<file path="config.mk">
export PLATFORM = ihp-sg13g2
export DESIGN_NAME = alu_mul_seq
export DESIGN_NICKNAME = d
export VERILOG_FILES = /design/src/rtl/alu_mul_seq_pkg.sv /design/src/rtl/alu_port_mux.sv /design/src/rtl/alu_mul_seq.sv
export SDC_FILE = /design/constraint.sdc
export NUM_CORES = 1
export LEC_CHECK = 0
export ABC_CLOCK_PERIOD_IN_PS = 1250
export BUFFER_PORTS_ARGS = -buffer_cell sg13g2_buf_2
export CORE_MARGIN = 25
export CORE_UTILIZATION = 47
export DETAILED_ROUTE_END_ITERATION = 8
export PLACE_DENSITY = 0.88
export REMOVE_ABC_BUFFERS = 1
export SYNTH_ARGS = -nofsm -noshare
export SYNTH_HDL_FRONTEND = slang
export SYNTH_HIERARCHICAL = 1
export SYNTH_SLANG_ARGS = --single-unit
</file>
<file path="constraint.sdc">
create_clock -name clk -period 1.25 [get_ports clk]
set_input_delay 0.1875 -clock clk [delete_from_list [all_inputs] [get_ports clk]]
set_output_delay 0.1875 -clock clk [all_outputs]
set_load 0.1 [all_outputs]
</file>
<file path="src/rtl/alu_mul_seq_pkg.sv">
// Shared ALU control definitions and multiply-sequencer constants.
package alu_mul_seq_pkg;

    localparam int unsigned ALU_W   = 32;
    localparam int unsigned CTRL_W  = 5;
    localparam int unsigned CNT_W   = 5;
    localparam int unsigned STARV_W = 3;

    localparam logic [CTRL_W-1:0] ALUCTRL_ADD = 5'd0;
    localparam logic [CTRL_W-1:0] ALUCTRL_SUB = 5'd1;
    localparam logic [CTRL_W-1:0] ALUCTRL_AND = 5'd2;
    localparam logic [CTRL_W-1:0] ALUCTRL_OR  = 5'd3;
    localparam logic [CTRL_W-1:0] ALUCTRL_XOR = 5'd4;

    localparam logic [STARV_W-1:0] STARV_LIMIT = 3'd7;

    typedef enum logic [1:0] {
        ST_IDLE = 2'd0,
        ST_RUN  = 2'd1,
        ST_DONE = 2'd2
    } mul_state_e;

    typedef struct packed {
        logic [CTRL_W-1:0] ctrl;
        logic [ALU_W-1:0]  rdata1;
        logic [ALU_W-1:0]  rdata2;
        logic [ALU_W-1:0]  imm;
        logic              src;
    } alu_req_t;

endpackage

</file>
<file path="src/rtl/alu_port_mux.sv">
// Two-way combinational selector for the shared ALU input port.
module alu_port_mux
    import alu_mul_seq_pkg::*;
(
    input  logic     sel_seq_i,
    input  alu_req_t pipe_req_i,
    input  alu_req_t seq_req_i,
    output alu_req_t alu_req_o
);

    always_comb begin
        alu_req_o = sel_seq_i ? seq_req_i : pipe_req_i;
    end

endmodule

</file>
<file path="src/rtl/alu_mul_seq.sv">
// Shift-and-add multiplier that borrows the pipeline ALU in idle/stalled cycles,
// forcing a one-cycle pipeline stall when the pipeline keeps the ALU too long.
module alu_mul_seq
    import alu_mul_seq_pkg::*;
(
    input  logic              clk,
    input  logic              rst_n,
    input  logic              pipe_valid,
    input  logic [CTRL_W-1:0] pipe_ctrl,
    input  logic [ALU_W-1:0]  pipe_a,
    input  logic [ALU_W-1:0]  pipe_b,
    input  logic [ALU_W-1:0]  pipe_imm,
    input  logic              pipe_src,
    output logic              pipe_stall,
    input  logic              mul_valid,
    output logic              mul_ready,
    input  logic [ALU_W-1:0]  mul_a,
    input  logic [ALU_W-1:0]  mul_b,
    output logic              mul_done,
    output logic [ALU_W-1:0]  mul_result,
    output logic              busy,
    output logic [ALU_W-1:0]  alu_rdata1,
    output logic [ALU_W-1:0]  alu_rdata2,
    output logic [ALU_W-1:0]  alu_imm,
    output logic              alu_src,
    output logic [CTRL_W-1:0] alu_ctrl,
    input  logic [ALU_W-1:0]  alu_result
);

    mul_state_e         state_q, state_d;
    logic [ALU_W-1:0]   acc_q, acc_d;
    logic [ALU_W-1:0]   mcand_q, mcand_d;
    logic [ALU_W-1:0]   mplier_q, mplier_d;
    logic [ALU_W-1:0]   result_q, result_d;
    logic [CNT_W-1:0]   cnt_q, cnt_d;
    logic [STARV_W-1:0] starv_q, starv_d;
    logic               stall_q, stall_d;

    logic               pipe_own_c;
    logic               slot_c;
    logic               add_c;
    logic [ALU_W-1:0]   mplier_sh_c;
    alu_req_t           pipe_req_c, seq_req_c, alu_req_c;

    // Pipeline owns the ALU unless it is idle or held by our stall.
    always_comb begin
        pipe_own_c  = pipe_valid && !stall_q;
        slot_c      = (state_q == ST_RUN) && !pipe_own_c;
        add_c       = slot_c && mplier_q[0];
        mplier_sh_c = mplier_q >> 1;

        pipe_req_c = '{ctrl: pipe_ctrl, rdata1: pipe_a, rdata2: pipe_b,
                       imm: pipe_imm, src: pipe_src};

        seq_req_c        = '0;
        seq_req_c.ctrl   = ALUCTRL_ADD;
        if (add_c) begin
            seq_req_c.rdata1 = acc_q;
            seq_req_c.rdata2 = mcand_q;
        end
    end

    alu_port_mux u_alu_port_mux (
        .sel_seq_i  (!pipe_own_c),
        .pipe_req_i (pipe_req_c),
        .seq_req_i  (seq_req_c),
        .alu_req_o  (alu_req_c)
    );

    assign alu_ctrl   = alu_req_c.ctrl;
    assign alu_rdata1 = alu_req_c.rdata1;
    assign alu_rdata2 = alu_req_c.rdata2;
    assign alu_imm    = alu_req_c.imm;
    assign alu_src    = alu_req_c.src;

    // Next-state and datapath updates.
    always_comb begin
        state_d  = state_q;
        acc_d    = acc_q;
        mcand_d  = mcand_q;
        mplier_d = mplier_q;
        result_d = result_q;
        cnt_d    = cnt_q;
        starv_d  = starv_q;
        stall_d  = 1'b0;

        case (state_q)
            ST_IDLE: begin
                if (mul_valid) begin
                    mcand_d  = mul_a;
                    mplier_d = mul_b;
                    acc_d    = '0;
                    cnt_d    = '0;
                    starv_d  = '0;
                    if (mul_b == '0) begin
                        state_d  = ST_DONE;
                        result_d = '0;
                    end else begin
                        state_d  = ST_RUN;
                    end
                end
            end
            ST_RUN: begin
                if (slot_c) begin
                    if (mplier_q[0]) begin
                        acc_d = alu_result;
                    end
                    mcand_d  = mcand_q << 1;
                    mplier_d = mplier_sh_c;
                    cnt_d    = cnt_q + CNT_W'(1);
                    starv_d  = '0;
                    if ((mplier_sh_c == '0) || (cnt_q == {CNT_W{1'b1}})) begin
                        state_d  = ST_DONE;
                        result_d = acc_d;
                    end
                end else begin
                    starv_d = starv_q + STARV_W'(1);
                    stall_d = (starv_d == STARV_LIMIT);
                end
            end
            ST_DONE: begin
                state_d = ST_IDLE;
                starv_d = '0;
            end
            default: begin
                state_d = ST_IDLE;
            end
        endcase
    end

    always_ff @(posedge clk or negedge rst_n) begin
        if (!rst_n) begin
            state_q  <= ST_IDLE;
            acc_q    <= '0;
            mcand_q  <= '0;
            mplier_q <= '0;
            result_q <= '0;
            cnt_q    <= '0;
            starv_q  <= '0;
            stall_q  <= 1'b0;
        end else begin
            state_q  <= state_d;
            acc_q    <= acc_d;
            mcand_q  <= mcand_d;
            mplier_q <= mplier_d;
            result_q <= result_d;
            cnt_q    <= cnt_d;
            starv_q  <= starv_d;
            stall_q  <= stall_d;
        end
    end

    assign mul_ready  = (state_q == ST_IDLE);
    assign busy       = (state_q != ST_IDLE);
    assign mul_done   = (state_q == ST_DONE);
    assign mul_result = result_q;
    assign pipe_stall = stall_q;

endmodule
</file>
==> results of run 1 <==
==> final timing paths <==
path / cells after the start / endpoint / startpoint
hold / removal: 3 / mcand_q[0] / mul_a[0]
setup reg to reg: 8 / mul_result[11] / mplier_q[27]
hold reg to reg: 2 / mul_result[17] / mul_result[17]
min in group asynchronous: 2 / mcand_q[31] / rst_n
max in group asynchronous: 3 / mul_result[8] / rst_n
setup / recovery: 9 / alu_rdata1[28] / state_q[1]
==> cell type report <==
class                   count  area (µm²)  area share
tie cells                  38         276      0.0103
multi-input cells         553        7520       0.281
clock inverters            11        59.9     0.00223
clock buffers              49        1500      0.0561
flip-flops and latches    139        6810       0.254
repair buffers            575       10400       0.388
inverters                  40         220     0.00819
==> tightest hold or removal path: stages <==
cell,delay [ps]
sg13g2_buf_2,50
sg13g2_a22oi_1,90
sg13g2_inv_1,70
==> flip-flops by register name, summed over array words and instances (netlist names) <==
name,flops
mplier_q,32
state_q,2
mul_result,32
pipe_stall,1
mcand_q,32
acc_q,32
cnt_q,5
starv_q,3
==> stage by stage <==
stage,util,cell area (µm²)
floorplan,-,14500
global placement,0.733,23400
detailed placement,0.733,23400
CTS,0.814,26000
global route,0.840,26800
finish,0.840,26800
==> layer usage <==
layer,global-route usage,vias to the layer above,part of all wire
Metal5,0,-,0.0021
Metal4,0.0151,25,0.10
Metal3,0.190,757,0.38
Metal2,0.373,4659,0.52
Metal1,-,4076,-
==> logic make-up after synthesis <==
kind of cell / count (synthesis)
flops: 139
compound gates: 113
simple gates: 212
mux: 226
buf+inv: 104
other cells: 1
xor+xnor: 2
==> report_power, final <==
group          internal, mW  switching, mW  total (mW)
Combinational          6.45           6.84        13.3
Clock                  3.82           1.81        5.63
Sequential             8.89           1.13        10.0
Total                  19.2           9.78        28.9
==> Yosys cell counts <==
cell type | count | share of area
sg13g2_buf_1 | 13 | 0.0062
sg13g2_nor3_1 | 1 | 0.00059
sg13g2_buf_16 | 9 | 0.027
sg13g2_dfrbpq_1 | 139 | 0.45
sg13g2_or2_1 | 3 | 0.0018
sg13g2_and3_1 | 2 | 0.0017
sg13g2_nor2_1 | 40 | 0.019
sg13g2_nand2_1 | 5 | 0.0024
sg13g2_and4_1 | 2 | 0.0019
sg13g2_nand3_1 | 36 | 0.021
sg13g2_mux2_1 | 226 | 0.27
sg13g2_nand4_1 | 5 | 0.0036
sg13g2_buf_8 | 5 | 0.0077
sg13g2_a22oi_1 | 4 | 0.0028
sg13g2_xor2_1 | 2 | 0.0019
sg13g2_o21ai_1 | 42 | 0.025
sg13g2_inv_1 | 40 | 0.014
sg13g2_a21o_1 | 33 | 0.027
sg13g2_nor4_2 | 6 | 0.0085
sg13g2_tielo | 1 | 0.00047
sg13g2_nand3b_1 | 1 | 0.00083
sg13g2_and2_1 | 98 | 0.058
sg13g2_buf_4 | 8 | 0.0076
sg13g2_nand2b_1 | 4 | 0.0024
sg13g2_buf_2 | 29 | 0.017
sg13g2_a21oi_1 | 34 | 0.020
sg13g2_nor4_1 | 9 | 0.0064
==> what timing repair did <==
| action | in CTS | in global routing |
|---|---|---|
| pin swaps | 7 | 9 |
| setup endpoints to repair | 200 | 221 |
| setup buffers | 14 | 21 |
| hold buffers | 0 | 0 |
| gates resized for setup | 179 | 98 |
==> results by stage, run 1 <==
Routing:
- The detail route stage leaves a number of antenna-violating nets equal to 0.
- The number of vias per cell after detailed routing is 6.77.
- The routed design uses 6200 µm of Metal4 wire.
- The wire length per cell is 44.2 µm.
- In the detailed route, the total length drawn on Metal3 is 23500 µm.
- The sum of routed wire segments on Metal2 is 32200 µm.
- The first detailed-routing pass took 6 iterations.
- After the first detailed-routing iteration, the DRC count stood at 1115.
- The final route contains 9517 vias.
- The final layout contains routed wiring with a total length of 62100 µm.
- For this run, design rule violations remaining after detail routing come to 0.

Finish:
- Of the cells placed in the final design, the portion with a size suffix greater than 1 is 0.437.
- The filler cells instantiated in the layout total 866.
- The count of cells in the finished layout, fillers not included, comes to 1405.
- The signed area change from the synthesized netlist to the final layout is 75.4%.
- The final net count is 1598.
- Leaving out fill and tap cells, the most frequent cells in the layout are 269 x sg13g2_buf_2, 154 x sg13g2_buf_16, 136 x sg13g2_dfrbpq_1, 135 x sg13g2_buf_1, 127 x sg13g2_mux2_1.
- The most common library cell in the layout ignoring fill and taps is sg13g2_buf_2.
- The number of antenna repair diodes is 0.

Timing:
- For the final database, setup skew stands at 14.7 ps.
- For this run, the top clock speed supported by timing is 0.572 GHz.
- The count of pins over their slew limit is 0.
- Headroom to the max-slew limit came out at 0.885.
- The number of max-fanout violations in the final report is 1.
- In the post-route analysis, the smallest setup slack over all paths is -499 ps.
- The count of final setup violators is 148.
- Summed over all failing endpoints, the final setup total negative slack is -43280 ps.
- The number of hold violations in the final report is 0.
- The minimum hold slack is 100 ps.
- At the pin with the least slew margin, the transition time is 288 ps.
- The shortest clock period the worst path allows after layout is 1750 ps.
- Setup repair after global routing could not meet its margin everywhere.
- Of the available clock period, the critical path in the final layout requires 1.40.

Die:
- The floorplan step set the die height to 230 µm.
- The floorplan has 47 rows.
- The total die area is 0.0530 mm².
- Pin placement for this block handled 340 I/O pins.
- The starting utilization of the core area is 0.479.
- Tap insertion was completed with 0 tapcells.
- The core area is 0.0319 mm².
- The die is 230 µm wide.

Power:
- The post-layout total power is 28.9 mW.
- The worst IR drop on VDD is 37.4 mV.
- For this design the ratio of total power to cell area is 1080 mW/mm².
- For this design the static power due to leakage is 729 nW.

Worst setup path:
- The arrival time at the worst endpoint is 1560 ps.
- The critical setup path kind is reg -> out.
- By instance count, the cell type seen most on the critical path is sg13g2_buf_8.
- The category of cells accounting for the largest share of critical-path delay is simple AND/OR/NAND/NOR gates.
- The required time at the worst-slack endpoint is 1060 ps.
- Walking the worst path, the cells encountered are nand2b_1 -> nand2b_2 -> nor2_2 -> buf_2 -> buf_8 -> buf_8 -> and2_1 -> mux2_2 -> buf_16.
- The master of the slowest instance on the critical path is sg13g2_dfrbpq_1.
- Setup slack on the worst reg-to-reg path comes out at -400 ps.
- STA classifies the critical path endpoint as a primary output.
- The peak fanout along the critical path is 5.
- Together, buffers and inverters on the worst path number 4.
- The highest cell delay on the worst timing path is 180 ps.
- STA classifies the critical path startpoint as a flip-flop.

Synth:
- The multiplexer share of the synthesized area is 0.268.
- In this run the mean area of a mapped cell was 19.2 µm².
- The fraction of synthesized cell area in xor and xnor cells is 0.00190.
- For this run, the register share of the synthesized area comes to 0.446.
- Yosys printed 4 warnings.
- The number of distinct standard cells referenced by the synthesized netlist is 27.
- Of the total synthesized cell area, the portion taken by AND, OR, NAND and NOR gates is 0.129.
- The main combinational cell family by area after synthesis is multiplexers.
- Counting flops and latches in the post-synthesis netlist gives 139.
- The compound-gate portion of the synthesized area is 0.0754.
- The post-synthesis instance area is 0.0153 mm².
- Synthesis produced a netlist whose cell count is 797.

Global routing:
- Entering global routing, the biggest net connects 17 pins.
- The via count of the first global-routing pass is 8961.
- The initial antenna violation count is 0.
- The global-route total usage across every layer is 0.139.
- The first global-routing pass estimated 80100 µm of wire.
- After global routing the overflow that remains totals 0.

Placement:
- Summed over all nets, the half-perimeter wirelength after detailed placement is 41800 µm.
- The pre-CTS worst setup slack is -330 ps.
- The number of placed instances, taps included, is 1320.
- The routability congestion estimate is 0.600.
- The number of buffers added on ports is 339.

Flow run:
- Across the run, the number of max-cap violations was 0.

Clocking:
- The H-tree was split into 5 levels.
- For this design, the sink count on the clock tree is 139.
- The cell at the root of the clock tree is sg13g2_buf_8.
- The clock tree from TritonCTS is built.
- The clock transition at the register clock pins on the worst setup and hold paths after CTS is 30 ps.
- Buffers inserted during clock tree synthesis total 49.
- Counting along the longest clock path gives a buffer depth of 3.
- The clock latency on the worst-skew pair is 380 ps.

Outcome:
- The run finished, with violations left.
- The checks that failed: fanout limit, setup timing.

Min path:
- The min-delay analysis places its worst path in the category in -> reg.
No activity file was read; power rests on OpenSTA's default activity.
==> run 2, diff against run 1 <==
--- a/config.mk
+++ b/config.mk
@@ -10,7 +10,7 @@
 export CORE_MARGIN = 25
 export CORE_UTILIZATION = 47
 export DETAILED_ROUTE_END_ITERATION = 8
-export PLACE_DENSITY = 0.88
+export PLACE_DENSITY_LB_ADDON = 0.12
 export REMOVE_ABC_BUFFERS = 1
 export SYNTH_ARGS = -nofsm -noshare
 export SYNTH_HDL_FRONTEND = slang
==> results by stage, run 2 (synthesis results as in run 1) <==
Die:
- The number of tap cells added at floorplan came to 0 (unchanged).
- The core area came to 0.0319 mm² (unchanged).
- The number of cell rows is 47 (unchanged).
- The total die area came to 0.0530 mm² (unchanged).
- The die outline width is 230 µm (unchanged).
- The starting utilization of the core area is 0.479 (unchanged).
- The count of pins on the block boundary was 340 (unchanged).
- The height of the die is 230 µm (unchanged).

Power:
- The areal power density over the cells is 1040 mW/mm² (was 1080 mW/mm²).
- The worst IR drop on VDD was 11.3 mV (was 37.4 mV).
- The standby leakage power was 722 nW (was 729 nW).

Clocking:
- The clock buffer count from CTS was 49 (unchanged).
- The buffer levels on the longest clock path is 3 (unchanged).
- The cell at the root of the clock tree is sg13g2_buf_8 (unchanged).
- The number of sinks driven by the clock tree is 139 (unchanged).
- The clock tree from TritonCTS was built (unchanged).
- The H-tree depth was 5 (unchanged).
- The clock transition at the register clock pins on the worst setup and hold paths after CTS is 30 ps (about the same).
- The clock latency on the worst-skew pair was 370 ps (was 380 ps).

Worst setup path:
- The critical setup path kind is reg -> out (unchanged).
- The required time at the worst-slack endpoint is 1060 ps (about the same).
- The endpoint class of the critical path is a primary output (unchanged).
- The peak fanout along the critical path came to 6 (was 5).
- The startpoint type of the worst setup path is a flip-flop (unchanged).
- The arrival time at the worst endpoint is 1500 ps (was 1560 ps).

Finish:
- The utilization after layout came to 0.827 (was 0.840).
- The fraction of layout cells with a size suffix above 1 came to 0.432 (was 0.437).
- The count of placed standard cells in the final layout, fillers left out is 1396 (was 1405).
- Most used cells in the layout excluding fill and tap cells: 260 x sg13g2_buf_2, 142 x sg13g2_buf_16, 136 x sg13g2_dfrbpq_1, 134 x sg13g2_buf_1, 126 x sg13g2_mux2_1 (was 269 x sg13g2_buf_2, 154 x sg13g2_buf_16, 136 x sg13g2_dfrbpq_1, 135 x sg13g2_buf_1, 127 x sg13g2_mux2_1).
- The most common library cell in the layout ignoring fill and taps is sg13g2_buf_2 (unchanged).
- The multi-input gate area in the final layout is 0.00749 mm² (was 0.00752 mm²).
- The sequential standard cell area came to 0.00681 mm² (unchanged).
- The final net count is 1589 (was 1598).
- The signed area change from the synthesized netlist to the final layout is 72.6% (was 75.4%).
- The filler cell count is 1013 (was 866).
- The number of antenna repair diodes is 0 (unchanged).

Placement:
- The half-perimeter wire length of the detailed placement result is 35900 µm (was 41800 µm).
- The number of placed cells counting well taps is 1311 (was 1320).
- The number of buffers added on ports is 339 (unchanged).
- The routability congestion estimate is 0.594 (was 0.600).
- The pre-CTS worst setup slack was -304 ps (was -330 ps).

Timing:
- The final setup skew is 11.0 ps (was 14.7 ps).
- The number of max-fanout violations in the final report is 1 (unchanged).
- RSZ-0062 raised after global routing: yes (unchanged).
- The number of hold violations in the final report is 0 (unchanged).
- The actual transition at the worst max-transition pin is 247 ps (was 288 ps).
- The max-slew headroom at the worst pin is 0.901 (was 0.885).
- The count of final setup violators is 136 (was 148).
- The final cycle utilization of the critical path came to 1.35 (was 1.40).
- The worst-case setup margin in the final layout is -434 ps (was -499 ps).
- The shortest clock period the worst path allows after layout is 1680 ps (was 1750 ps).
- The highest achievable clock rate is 0.594 GHz (was 0.572 GHz).
- The count of pins over their slew limit is 0 (unchanged).

Global routing:
- The initial antenna violation count is 0 (unchanged).
- The largest net degree at the start of global routing is 17 (unchanged).
- The overall overflow remaining after global route is 0 (unchanged).
- The via count of the first global-routing pass is 8462 (was 8961).
- The first-pass GRT wire length is 65000 µm (was 80100 µm).
- The global-route total usage across every layer is 0.111 (was 0.139).

Routing:
- The Metal3 wire length is 20200 µm (was 23500 µm).
- The sum of Metal4 wire segment lengths after detailed routing is 1100 µm (was 6200 µm).
- The post-detailed-route count of antenna-violating nets is 0 (unchanged).
- The wire length per cell is 33.2 µm (was 44.2 µm).
- The total length of routed wires is 46400 µm (was 62100 µm).
- The number of vias per cell after detailed routing is 5.59 (was 6.77).
- The number of DRC violations after detailed routing is 0 (unchanged).
- The first-pass iteration count of the detailed router came to 4 (was 6).
- The sum of routed wire segments on Metal2 is 25100 µm (was 32200 µm).
- The detailed router's first-iteration violation count is 448 (was 1115).
- The routed via count came to 7807 (was 9517).

Outcome:
- Violations in the final reports: fanout limit, setup timing (unchanged).
- Run status: finished with violations (unchanged).

Min path:
- The path category of the worst min-delay check is in -> async (was in -> reg).

Flow run:
- The total of max-cap violations was 0 (unchanged).
==> run 2: changes by cell type in the layout (fill, tap and decap cells not counted), sizes merged <==
cell / previous run / this run
dlygate4sd3: 0 / 1
buf: 624 / 614
==> run 2: final timing paths <==
kind	slack, ps	to	start	cells past startpoint
worst max-delay path	-430	alu_rdata1[18]	state_q[1]	9
worst min-delay path	100	mcand_q[9]	rst_n	1
worst max register to register	-110	mul_result[1]	mplier_q[14]	8
worst min register to register	290	mul_result[5]	mul_result[5]	2
max in group asynchronous	670	mul_result[5]	rst_n	3
min in group clk	100	mcand_q[17]	mul_a[17]	3
==> run 2: cell type report <==
cell class	count	share of cell area
timing repair buffer	566	0.379
tie	38	0.0105
clock inverter	11	0.00227
inverter	40	0.00853
multi-input combinational	553	0.284
sequential	139	0.258
clock buffer	49	0.0570
==> run 2: worst max-delay path, stage by stage (launching register included) <==
cell and delay [ps]:
sg13g2_dfrbpq_2 180, sg13g2_nand2b_1 100, sg13g2_nand2b_2 130, sg13g2_nor2_2 90, sg13g2_buf_2 100, sg13g2_buf_8 100
sg13g2_buf_8 80, sg13g2_and2_1 90, sg13g2_mux2_1 140, sg13g2_buf_16 110
==> run 2: routing by layer <==
metal | share of wire | up-vias | track usage
Metal4 | 0.024 | 4 | 0.00201
Metal1 | - | 4039 | -
Metal2 | 0.54 | 3619 | 0.274
Metal5 | 0.00026 | - | 0
Metal3 | 0.43 | 145 | 0.178
==> run 2: metrics by stage <==
| stage | power, mW | cell area [µm²] | TNS [ps] | hold slack [ps] |
|---|---|---|---|---|
| final | 27.3 | 26400 | -36210 | 97.8 |
| after global routing | 28.3 | 26400 | -50940 | 59.1 |
| after CTS | 26.8 | 25900 | -36490 | 72.9 |
| after detailed placement | 20.7 | 23300 | -16030 | 290 |
| after global placement | 20.5 | 23300 | -15780 | 284 |
| after floorplan | 16.6 | 14500 | -649000 | 270 |
==> run 2: what timing repair did <==
action                                  CTS  global route
pin swaps                                 5             3
setup buffers                            22            14
gates resized for setup                 160            71
endpoints found under the setup margin  175           221
hold endpoints to repair                  1             0
hold buffers                              1             0
==> run 2: report_power, final <==
group          internal (mW)  switching, mW
clock                   3.82           1.62
sequential              8.88          0.904
combinational           6.06           6.03
